File: src/rtl/bitcnt_unit.sv
// bitcnt_unit: 3-stage elastic pipeline for RV64 Zbb cpop/cpopw.
// Ports: clk/reset_n, flush, in_* issue handshake, out_* writeback handshake.

module popcount #(
  parameter int LOG_W = 4
) (
  input  logic [(1<<LOG_W)-1:0] din,
  output logic [LOG_W:0]        cnt
);

  always_comb begin
    cnt = '0;
    for (int i = 0; i < (1 << LOG_W); i++) begin
      cnt = cnt + {{LOG_W{1'b0}}, din[i]};
    end
  end

endmodule

module bitcnt_unit #(
  parameter int W_ROB = 6,
  parameter int W_PRF = 7
) (
  input  logic             clk,
  input  logic             reset_n,
  input  logic             flush,
  input  logic             in_valid,
  output logic             in_ready,
  input  logic [63:0]      in_src,
  input  logic             in_word,
  input  logic [W_ROB-1:0] in_rob_ptr,
  input  logic [W_PRF-1:0] in_prf_ptr,
  output logic             out_valid,
  input  logic             out_ready,
  output logic [63:0]      out_data,
  output logic [W_ROB-1:0] out_rob_ptr,
  output logic [W_PRF-1:0] out_prf_ptr
);

  localparam int W_TAG = W_ROB + W_PRF;

  logic             va_q, va_d;
  logic [63:0]      opa_q, opa_d;
  logic [W_TAG-1:0] taga_q, taga_d;

  logic             vb_q, vb_d;
  logic [3:0][4:0]  cnt_q, cnt_d;
  logic [W_TAG-1:0] tagb_q, tagb_d;

  logic             vc_q, vc_d;
  logic [6:0]       sum_q, sum_d;
  logic [W_TAG-1:0] tagc_q, tagc_d;

  logic [3:0][4:0]  slice_cnt;
  logic             adv_a, adv_b, adv_c;
  logic             accept;

  for (genvar g = 0; g < 4; g++) begin : g_pc
    popcount #(4) u_pc (
      .din (opa_q[16*g +: 16]),
      .cnt (slice_cnt[g])
    );
  end

  // Each stage may move when it is empty or its consumer moves.
  assign adv_c    = !vc_q | out_ready;
  assign adv_b    = !vb_q | adv_c;
  assign adv_a    = !va_q | adv_b;
  assign in_ready = adv_a & !flush & reset_n;
  assign accept   = in_valid & in_ready;

  always_comb begin
    va_d   = va_q;
    opa_d  = opa_q;
    taga_d = taga_q;
    vb_d   = vb_q;
    cnt_d  = cnt_q;
    tagb_d = tagb_q;
    vc_d   = vc_q;
    sum_d  = sum_q;
    tagc_d = tagc_q;

    if (adv_a) begin
      va_d = accept;
      if (accept) begin
        opa_d  = in_word ? {32'b0, in_src[31:0]} : in_src;
        taga_d = {in_rob_ptr, in_prf_ptr};
      end
    end

    if (adv_b) begin
      vb_d = va_q;
      if (va_q) begin
        cnt_d  = slice_cnt;
        tagb_d = taga_q;
      end
    end

    if (adv_c) begin
      vc_d = vb_q;
      if (vb_q) begin
        sum_d  = {2'b0, cnt_q[0]} + {2'b0, cnt_q[1]}
               + {2'b0, cnt_q[2]} + {2'b0, cnt_q[3]};
        tagc_d = tagb_q;
      end
    end

    // A C-stage handshake in the flush cycle still completes
    // because out_valid is the registered vC.
    if (flush) begin
      va_d = 1'b0;
      vb_d = 1'b0;
      vc_d = 1'b0;
    end
  end

  always_ff @(posedge clk or negedge reset_n) begin
    if (!reset_n) begin
      va_q   <= 1'b0;
      opa_q  <= '0;
      taga_q <= '0;
      vb_q   <= 1'b0;
      cnt_q  <= '0;
      tagb_q <= '0;
      vc_q   <= 1'b0;
      sum_q  <= '0;
      tagc_q <= '0;
    end else begin
      va_q   <= va_d;
      opa_q  <= opa_d;
      taga_q <= taga_d;
      vb_q   <= vb_d;
      cnt_q  <= cnt_d;
      tagb_q <= tagb_d;
      vc_q   <= vc_d;
      sum_q  <= sum_d;
      tagc_q <= tagc_d;
    end
  end

  assign out_valid   = vc_q;
  assign out_data    = {57'b0, sum_q};
  assign out_rob_ptr = tagc_q[W_TAG-1:W_PRF];
  assign out_prf_ptr = tagc_q[W_PRF-1:0];

endmodule

File: config.mk
export PLATFORM = ihp-sg13g2
export DESIGN_NAME = bitcnt_unit
export DESIGN_NICKNAME = d
export VERILOG_FILES = /design/src/rtl/bitcnt_unit.sv
export SDC_FILE = /design/constraint.sdc
export NUM_CORES = 1
export LEC_CHECK = 0
export ABC_CLOCK_PERIOD_IN_PS = 2100
export BUFFER_PORTS_ARGS = -buffer_cell sg13g2_buf_4
export CAP_MARGIN = 10
export CORE_ASPECT_RATIO = 2
export CORE_MARGIN = 20
export CORE_UTILIZATION = 30
export CTS_BUF_LIST = sg13g2_buf_16
export DETAILED_ROUTE_END_ITERATION = 6
export GPL_TIMING_DRIVEN = 1
export HOLD_SLACK_MARGIN = 0.05
export PLACE_DENSITY = 0.58
export SLEW_MARGIN = 5
export SYNTH_ARGS = -nofsm -noshare
export SYNTH_HDL_FRONTEND = slang
export SYNTH_SLANG_ARGS = --single-unit
File: constraint.sdc
create_clock -name clk -period 2.1 [get_ports clk]
set_input_delay 0.21 -clock clk [delete_from_list [all_inputs] [get_ports clk]]
set_output_delay 0.21 -clock clk [all_outputs]
set_load 0.03 [all_outputs]
==> impl_metrics.py, run 1 <==
metrics = {
    "final_layout": {
        "fin_util_pct": 39.4,
        "num_antenna_cells": 0,
        "area_delta_synth_final_pct": 28.3,
        "drive_gt1_share_pct": 16.2,
        "num-nets-final": 1417,
    },
    "place": {
        "hpwl_mm": 25.9,
        "gp_congestion": 0.525,
        "io_buffers": 104,
    },
    "logic_synthesis": {
        "syn-cell-area_um2": 16500,
        "seq_area_frac_synth_pct": 39.5,
        "yosys-top-cells-area": "dfrbpq_1 40%, mux2_1 9.9%, xnor2_1 7.8%",
        "synth_cell_types": 35,
        "postSynthCellCount": 1092,
        "synthFlopType": "dfrbpq_1",
        "ys_ff_latch": 133,
        "avgSynthCellArea_um2": 15.1,
        "synth_largest_area_cell": "dfrbpq_1",
        "synth_top_area_share_pct": 39.5,
        "yosysWarnings": 1,
        "synth_common_cells": "143 x buf_1, 133 x dfrbpq_1, 106 x nand2_1",
        "yosys.cell_count.top_type": "buf_1",
    },
    "timing": {
        "finalSetupViolations": 1,
        "fin_skew_ns": 0.0142,
        "max_freq_mhz": 475,
        "rsz0062_at_grt": "yes",
        "slew_viol_final": 0,
        "min_period_ns": 2.11,
        "worst_pin_slew_ns": 0.340,
        "drv_fanout": 1,
        "timing.slew.headroom_pct": 86.4,
        "hold_viol_final": 0,
        "setup_ws_ns": -0.00539,
        "period_share_pct": 100,
    },
    "drt": {
        "via_per_inst": 5.77,
        "antenna_left": 0,
        "vias": 7715,
        "drt_drc_violations_left": 0,
        "wirelength_mm": 33.1,
        "wire_per_inst_um": 24.8,
        "first_pass_iters": 4,
        "first_iter_violations": 346,
    },
    "global_route": {
        "grt_overflow_total": 0,
        "grt_pass1_wl_mm": 50.6,
        "grt_usage_pct": 5.80,
        "grt_max_degree": 17,
        "antenna_found_initial": 0,
        "grt_pass1_vias": 7637,
    },
    "clock_tree": {
        "clockBufferDepth": 3,
        "path_clk_slew_ns": 0.02,
        "insertion_delay_ns": 0.30,
        "cts.sinks": 133,
        "htreeDepth": 5,
        "cts_buffers": 49,
        "cts_tree": "built",
        "root_buffer": "buf_16",
    },
    "setup_path": {
        "critPathLaunchType": "flip-flop",
        "r2r_slack_ns": -0.005,
        "cp_max_fo": 5,
        "required_ns": 2.27,
        "crit_type": "flip-flop to flip-flop",
        "arrival_ns": 2.28,
        "endpoint_kind": "flip-flop",
    },
    "floorplan": {
        "rows": 86,
        "die_h_um": 372,
        "coreArea_um2": 53700,
        "ios": 162,
        "dieArea_um2": 76400,
        "initial_core_util_pct": 30.7,
        "taps": 0,
        "die_w_um": 206,
    },
    "run": {
        "drv_cap": 0,
    },
    "pwr": {
        "power.total_w": 0.0145,
        "ir_drop_v": 0.0213,
        "power_density_nw_per_um2": 687,
        "leakagePower_nw": 2190,
    },
    "hold_path": {
        "hp-class": "input port to flip-flop",
    },
    "run_status": {
        "violations": "fanout limit, setup timing",
        "outcome": "finished with violations",
    },
}
==> cell type report <==
cell class	instances	area (µm²)
multi-input cells	768	8570
fillers	3349	32500
clock inverters	5	27.2
flip-flops and latches	133	6530
clock buffers	49	2220
inverters	27	147
tie cells	57	414
repair buffers	298	3240
==> per-stage QoR <==
stage	hold WS, ns	setup WS (ns)	instances	setup TNS (ns)	instance area (µm²)
6_report	0.0932	-0.00539	1337	-0.00539	21100
5_1_grt	0.0560	-0.200	1337	-1.59	21100
3_5_place_dp	0.276	-0.0451	1226	-0.0706	18100
4_1_cts	0.0509	-0.0140	1307	-0.0140	20700
3_3_place_gp	0.274	0.0338	1226	0	18100
2_1_floorplan	0.263	0.000479	1148	0	16900
==> final timing paths <==
kind	from	endpoint	depth (start not counted)
max	opa_q[52]	cnt_q[17]	12
min	in_src[34]	opa_q[34]	3
max reg2reg	opa_q[52]	cnt_q[17]	12
min reg2reg	opa_q[53]	opa_q[53]	2
max in group asynchronous	reset_n	taga_q[1]	5
min in group asynchronous	reset_n	va_q	1
==> registers in the layout, indices dropped and copies added, names as in the netlist <==
| signal | flops |
|---|---|
| out_valid | 1 |
| taga_q | 13 |
| cnt_q | 20 |
| opa_q | 64 |
| sum_q | 7 |
| va_q | 1 |
| tagc_q | 13 |
| tagb_q | 13 |
| vb_q | 1 |
==> cells in the final DEF, fill, tap and decap left out, drive strengths merged <==
cell,n
mux2,91
and3,4
and2,32
nand3b,1
buf,326
nand2b,45
xnor2,89
inv,32
o21ai,103
nor3,29
and4,4
a221oi,19
nand3,20
or4,6
dfrbpq,133
nor2,57
a21oi,42
a22oi,14
nor2b,5
xor2,21
a21o,15
or2,31
nand2,106
or3,5
dlygate4sd3,21
nor4,18
nand4,11
tielo,57
==> metal layers <==
layer   vias to the layer above  wire length (µm)  track usage (%)  share of wire (%)
Metal1                     4166                 -                -                  -
Metal2                     3404             19700             16.1                 59
Metal3                      145             12300             7.87                 37
Metal4                        0              1080            0.145                3.3
Metal5                        -                 0                0                  0
==> kinds of logic (layout without fill, tap and decap cells) <==
| group | after synthesis | after routing | share of synthesized area (%) |
|---|---|---|---|
| mux | 91 | 91 | 10.0 |
| flops | 133 | 133 | 39.5 |
| xor+xnor | 110 | 110 | 9.69 |
| simple gates | 374 | 374 | 19.8 |
| buf+inv | 190 | 379 | 9.21 |
| compound gates | 193 | 193 | 11.7 |
| other cells | 1 | 57 | 0.0440 |
==> worst max-delay path: stages, from the launching register on <==
cell,delay [ns]
dfrbpq_1,0.18
xor2_1,0.17
xor2_1,0.22
xnor2_1,0.25
nor2_2,0.09
a221oi_1,0.16
nand4_1,0.18
xnor2_1,0.17
buf_2,0.12
a21oi_2,0.03
or3_1,0.18
xnor2_1,0.11
mux2_1,0.11
==> power breakdown <==
part | internal (W) | switching [W]
clock network | 0.00338 | 0.00114
logic | 0.00264 | 0.00278
registers | 0.00424 | 0.000354
==> timing repair <==
item | in CTS | in global routing
hold endpoints to repair | 13 | 10
resized for setup | 2 | 30
hold buffers | 11 | 10
pin swaps | 16 | 57
setup buffers | 16 | 21
setup endpoints to repair | 7 | 15
No activity file was read; power rests on OpenSTA's default activity.
==> inputs of run 2 (changes only) <==
--- a/config.mk
+++ b/config.mk
@@ -18,2 +18,3 @@
 export PLACE_DENSITY = 0.58
+export SETUP_SLACK_MARGIN = 0.1
 export SLEW_MARGIN = 5
==> constraint.sdc (replaced) <==
create_clock -name clk -period 2.1 [get_ports clk]
set_input_delay 0.315 -clock clk [delete_from_list [all_inputs] [get_ports clk]]
set_output_delay 0.315 -clock clk [all_outputs]
set_load 0.03 [all_outputs]
==> run 2 against run 1 <==
The flow finishes with violations (fanout limit). Via count up 0.64%. Wire length up 2.7%. Combinational power grew 4.4%. Hold slack gained 0.067 ns. First-iteration DRC count increased by 7.8%. Core utilization decreased by 0.37 points. Count of clock-buffer cells in the layout stayed put. Critical path type unchanged. Largest cell class unchanged.
==> impl_metrics.py, run 2 (synthesis results as in run 1) <==
metrics = {
    "run_status": {
        "outcome": "finished with violations",
        "violations": "fanout limit",
    },
    "final_layout": {
        "final_common_cell": "buf_1",
        "n_fill_cell": 3400,
        "multi_input_area_um2": 8600,
        "fin_util_pct": 39.0,
        "area_delta_synth_final_pct": 27.1,
        "stdcell_count": 1333,
        "num_antenna_cells": 0,
        "layout_common_cells": "153 x buf_1, 124 x dfrbpq_1, 112 x buf_4",
        "top_regs": "opa_q x64, cnt_q x20",
        "largest_reg_flops": 64,
        "num-nets-final": 1412,
        "final-seq-area_um2": 6530,
        "drive_gt1_share_pct": 17.0,
        "top_register": "opa_q",
    },
    "setup_path": {
        "reg2reg_to": "cnt_q[8]",
        "worstPathCellList": "xor2_1 -> xnor2_1 -> xnor2_1 -> buf_1 -> a21oi_1 -> a221oi_1 -> nand4_1 -> xor2_1 -> a21oi_1 -> a221oi_1 -> buf_2 -> mux2_1 -> and4_1",
        "r2r_slack_ns": 0.05,
        "cp_max_fo": 4,
        "cpPeakStageDelay_ns": 0.24,
        "critPathLaunchType": "flip-flop",
        "arrival_ns": 2.23,
        "required_ns": 2.28,
        "crit_type": "flip-flop to flip-flop",
        "slowest_stage": "xnor2_1",
        "reg2regPathDepth": 13,
        "r2r_start": "opa_q[17]",
        "endpoint_kind": "flip-flop",
    },
    "clock_tree": {
        "cts.sinks": 133,
        "cts_buffers": 49,
        "clockBufferDepth": 3,
        "htreeDepth": 5,
        "insertion_delay_ns": 0.30,
        "cts_tree": "built",
        "path_clk_slew_ns": 0.02,
        "root_buffer": "buf_16",
    },
    "global_route": {
        "grt_pass1_wl_mm": 51.7,
        "grt_pass1_vias": 7732,
        "antenna_found_initial": 0,
        "grt_overflow_total": 0,
        "grt_usage_pct": 6.00,
        "grt_max_degree": 17,
    },
    "timing": {
        "worst_pin_slew_ns": 0.389,
        "drv_fanout": 1,
        "finalSetupViolations": 0,
        "timing.slew.headroom_pct": 84.5,
        "fin_skew_ns": 0.00968,
        "period_share_pct": 97.8,
        "max_freq_mhz": 487,
        "hold_viol_final": 0,
        "setup_ws_ns": 0.0454,
        "slew_viol_final": 0,
        "setup_tns_ns": 0,
        "min_period_ns": 2.05,
        "rsz0062_at_grt": "yes",
    },
    "hold_path": {
        "hold_path_depth": 2,
        "hp-class": "input port to flip-flop",
        "hold_start": "flush",
        "whs_endpoint": "vb_q",
    },
    "floorplan": {
        "initial_core_util_pct": 30.7,
        "die_w_um": 206,
        "rows": 86,
        "coreArea_um2": 53700,
        "die_h_um": 372,
        "taps": 0,
        "ios": 162,
        "dieArea_um2": 76400,
    },
    "drt": {
        "vias": 7764,
        "wirelength_mm": 34.0,
        "first_iter_violations": 373,
        "first_pass_iters": 4,
        "drt_drc_violations_left": 0,
        "wl_metal4_mm": 1.16,
        "wire_per_inst_um": 25.5,
        "wl_metal3_mm": 12.8,
        "antenna_left": 0,
        "via_per_inst": 5.82,
        "wl_metal2_mm": 20.1,
    },
    "run": {
        "drv_cap": 0,
    },
    "pwr": {
        "combPwrFrac_pct": 38.3,
        "p_seq_share_pct": 31.1,
        "ir_drop_v": 0.0194,
        "power.total_w": 0.0148,
        "power_density_nw_per_um2": 705,
        "internal_power_w": 0.0104,
        "power_switching_w": 0.00439,
        "leakagePower_nw": 2190,
        "p_sw_share_pct": 29.7,
        "power_frac_clock_pct": 30.6,
    },
    "place": {
        "gp_congestion": 0.532,
        "dp_cells": 1229,
        "io_buffers": 104,
        "hpwl_mm": 26.3,
        "dpl_worst_slack_ns": -0.0411,
    },
}
==> run 2: changes by cell type in the layout (fill, tap and decap cells not counted), sizes merged <==
| cell | previous run | this run |
|---|---|---|
| inv | 32 | 33 |
| dlygate4sd3 | 21 | 0 |
| buf | 326 | 342 |
==> run 2: power by group through the flow <==
stage               clock network (W)  logic [W]  registers (W)
floorplan                           0    0.00389        0.00457
global placement                    0    0.00485        0.00461
detailed placement                  0    0.00494        0.00462
CTS                           0.00458    0.00525        0.00460
global route                  0.00471    0.00624        0.00466
finish                        0.00452    0.00566        0.00459
==> run 2: worst max path at each step <==
| stage | start | end | slack (ns) | cells after the start |
|---|---|---|---|---|
| 4_1_cts | opa_q[18] | cnt_q[8] | 0.03 | 13 |
| 6_report | opa_q[17] | cnt_q[8] | 0.05 | 13 |
| 5_1_grt | opa_q[36] | cnt_q[13] | -0.17 | 12 |
| 2_1_floorplan | opa_q[50] | cnt_q[18] | 0.04 | 13 |
| 3_3_place_gp | opa_q[1] | cnt_q[3] | -0.01 | 13 |
| 3_5_place_dp | opa_q[36] | cnt_q[13] | -0.04 | 11 |
==> run 2: cell type report <==
type | count | area share [%]
inverters | 27 | 0.702
tie cells | 57 | 1.97
multi-input cells | 768 | 41.0
repair buffers | 293 | 14.3
clock inverters | 6 | 0.156
clock buffers | 49 | 10.6
flip-flops and latches | 133 | 31.2
==> run 2: stage by stage <==
stage	cell area [µm²]	hold WS (ns)
global route	20900	0.112
CTS	20700	0.109
global placement	18100	0.277
detailed placement	18100	0.280
finish	20900	0.160
floorplan	16900	0.282
==> run 2: timing repair <==
action,in CTS,in global routing
hold buffers,0,0
pin swaps,41,47
gates resized for setup,13,22
endpoints found under the setup margin,11,19
setup buffers,25,24
==> run 2: critical path: cells and delay by family, from the launching register on <==
kind | cells | cell delay, ns
xor+xnor | 4 | 0.69
compound gates | 4 | 0.42
buf+inv | 2 | 0.26
simple gates | 2 | 0.23
flops | 1 | 0.18
mux | 1 | 0.16
==> run 2: metal layers <==
| metal | vias up | global-route usage, % | part of all wire [%] |
|---|---|---|---|
| Metal1 | 4156 | - | - |
| Metal2 | 3420 | 16.5 | 59 |
| Metal3 | 188 | 8.30 | 38 |
| Metal4 | 0 | 0.162 | 3.4 |
| Metal5 | - | 0 | 0 |
==> inputs of run 3 (changes only) <==
- CORE_UTILIZATION: 30 -> 53
- PLACE_DENSITY: 0.58 -> 0.88
==> run 3 against run 2 <==
The flow finishes with violations (fanout limit, setup timing). Power fell by 0.32%. Global-route usage rose by 3.0 points. Clock power barely moved. Critical path depth rose by 3. First-iteration DRC count rose by 64%. Register-to-register slack got worse by 0.10 ns. Sequential share of layout area rose by 0.053 points. Core utilization rose by 30 points. Sequential cell count did not move. Setup slack got worse by 0.10 ns. Die area fell by 38%.
==> impl_metrics.py, run 3 (synthesis results as in run 1) <==
metrics = {
    "run_status": {
        "outcome": "finished with violations",
        "violations": "fanout limit, setup timing",
    },
    "floorplan": {
        "taps": 0,
        "ios": 162,
        "die_h_um": 289,
        "die_w_um": 165,
        "dieArea_um2": 47700,
        "initial_core_util_pct": 54.0,
        "coreArea_um2": 30500,
        "rows": 65,
    },
    "final_layout": {
        "stdcell_count": 1334,
        "num-nets-final": 1412,
        "layout_common_cells": "158 x buf_1, 116 x dfrbpq_1, 107 x buf_4",
        "area_delta_synth_final_pct": 27.2,
        "final-seq-area_um2": 6550,
        "n_fill_cell": 1377,
        "top_regs": "opa_q x64, cnt_q x20",
        "multi_input_area_um2": 8610,
        "final_common_cell": "buf_1",
        "num_antenna_cells": 0,
        "largest_reg_flops": 64,
        "drive_gt1_share_pct": 17.5,
        "top_register": "opa_q",
    },
    "setup_path": {
        "critPathLaunchType": "flip-flop",
        "cp_max_fo": 5,
        "crit_type": "flip-flop to flip-flop",
        "cp_common_cell": "buf_1",
        "path_buf_inv": 5,
        "arrival_ns": 2.32,
        "endpoint_kind": "flip-flop",
        "slowest_stage": "or4_1",
        "cpPeakStageDelay_ns": 0.21,
        "required_ns": 2.26,
        "worstPathCellList": "xor2_1 -> buf_1 -> xnor2_1 -> buf_2 -> nor3_2 -> or4_1 -> nor4_2 -> xnor2_1 -> buf_1 -> buf_1 -> o21ai_1 -> nand3_1 -> buf_4 -> nor4_2 -> mux2_1 -> nor3_2",
        "worst_path_dominant_cell_family": "simple AND/OR/NAND/NOR gates",
    },
    "drt": {
        "antenna_left": 0,
        "wire_per_inst_um": 24.3,
        "drt_drc_violations_left": 0,
        "first_pass_iters": 5,
        "wirelength_mm": 32.4,
        "first_iter_violations": 611,
        "vias": 8035,
        "via_per_inst": 6.02,
    },
    "pwr": {
        "power_switching_w": 0.00439,
        "ir_drop_v": 0.0105,
        "combPwrFrac_pct": 38.0,
        "power_frac_clock_pct": 30.7,
        "p_seq_share_pct": 31.2,
        "leakagePower_nw": 783,
        "power_density_nw_per_um2": 702,
        "p_sw_share_pct": 29.8,
        "internal_power_w": 0.0103,
    },
    "timing": {
        "period_share_pct": 103,
        "setup_ws_ns": -0.0578,
        "drv_fanout": 1,
        "rsz0062_at_grt": "yes",
        "worst_pin_slew_ns": 0.395,
        "max_freq_mhz": 463,
        "timing.slew.headroom_pct": 84.3,
        "min_period_ns": 2.16,
        "fin_skew_ns": 0.00648,
        "hold_viol_final": 0,
        "slew_viol_final": 0,
        "setup_tns_ns": -0.111,
        "finalSetupViolations": 3,
    },
    "global_route": {
        "grt_pass1_vias": 7566,
        "grt_pass1_wl_mm": 50.1,
        "grt_usage_pct": 9.00,
        "antenna_found_initial": 0,
        "grt_max_degree": 17,
        "grt_overflow_total": 0,
    },
    "place": {
        "hpwl_mm": 23.5,
        "gp_congestion": 0.551,
        "io_buffers": 104,
        "dp_cells": 1208,
    },
    "clock_tree": {
        "cts.sinks": 133,
        "cts_buffers": 49,
        "insertion_delay_ns": 0.29,
        "path_clk_slew_ns": 0.02,
        "cts_tree": "built",
        "cts_hold_buffers": 0,
        "root_buffer": "buf_16",
        "clockBufferDepth": 3,
        "htreeDepth": 5,
    },
    "run": {
        "drv_cap": 0,
    },
    "hold_path": {
        "hp-class": "input port to flip-flop",
    },
}
-- run 3: cell types whose count changed in the layout (fill, tap and decap cells not counted), moves of 3 or more --
cell / delta
buf_1: +5
and2_1: -3
dfrbpq_1: -8
buf_4: -5
and2_2: +3
dfrbpq_2: +8
-- run 3: metrics by stage --
stage	hold WS (ns)	setup WS (ns)	util (%)	area (µm²)	power, W
detailed placement	0.282	-0.0605	58.8	18000	0.00937
floorplan	0.282	0.0351	-	16900	0.00846
finish	0.171	-0.0578	68.6	21000	0.0147
global route	0.142	-0.150	68.6	21000	0.0155
CTS	0.132	0.0128	67.4	20600	0.0143
global placement	0.276	0.0345	58.8	18000	0.00921
-- run 3: layer usage --
| metal | track usage, % | wire length [µm] | vias to the layer above |
|---|---|---|---|
| Metal1 | - | - | 4157 |
| Metal2 | 25.7 | 18800 | 3601 |
| Metal3 | 11.6 | 11900 | 277 |
| Metal4 | 0.166 | 1660 | 0 |
| Metal5 | 0 | 0 | - |
-- run 3: worst register-to-register path, delay by kind of cell, from the launching register on --
family,cells,stage delay [ns]
XOR/XNOR,3,0.43
AO/OA/AOI/OAI,1,0.09
multiplexers,1,0.15
flip-flops,1,0.19
buffers and inverters,5,0.54
AND/OR/NAND/NOR,6,0.65
-- run 3: power groups by stage --
stage | sequential, W | clock (W) | combinational [W]
floorplan | 0.00457 | 0 | 0.00389
global placement | 0.00459 | 0 | 0.00462
detailed placement | 0.00462 | 0 | 0.00475
CTS | 0.00460 | 0.00455 | 0.00512
global route | 0.00467 | 0.00469 | 0.00609
finish | 0.00460 | 0.00453 | 0.00560
-- run 3: worst paths after layout --
| check | start | endpoint | slack, ns | cells past startpoint |
|---|---|---|---|---|
| worst max-delay path | opa_q[50] | cnt_q[18] | -0.06 | 16 |
| worst min-delay path | flush | vb_q | 0.17 | 2 |
| worst max register to register | opa_q[50] | cnt_q[18] | -0.06 | 16 |
| worst min register to register | sum_q[1] | sum_q[1] | 0.29 | 2 |
| max in group asynchronous | reset_n | opa_q[24] | 0.82 | 5 |
| min in group asynchronous | reset_n | tagb_q[12] | 0.23 | 1 |
-- run 3: layout make-up --
cell class	count	share of cell area (%)
Clock inverter	7	0.182
Inverter	27	0.701
Sequential cell	133	31.2
Clock buffer	49	10.6
Multi-Input combinational cell	768	41.1
Timing Repair Buffer	293	14.2
Tie cell	57	1.97
-- run 3: repair_timing --
| item | 4_1_cts | 5_1_grt |
|---|---|---|
| pin swaps | 47 | 57 |
| endpoints found under the setup margin | 13 | 19 |
| gates resized for setup | 18 | 31 |
| setup buffers | 38 | 32 |
| endpoints found under the hold margin | 0 | 0 |
| cloned | 0 | 0 |
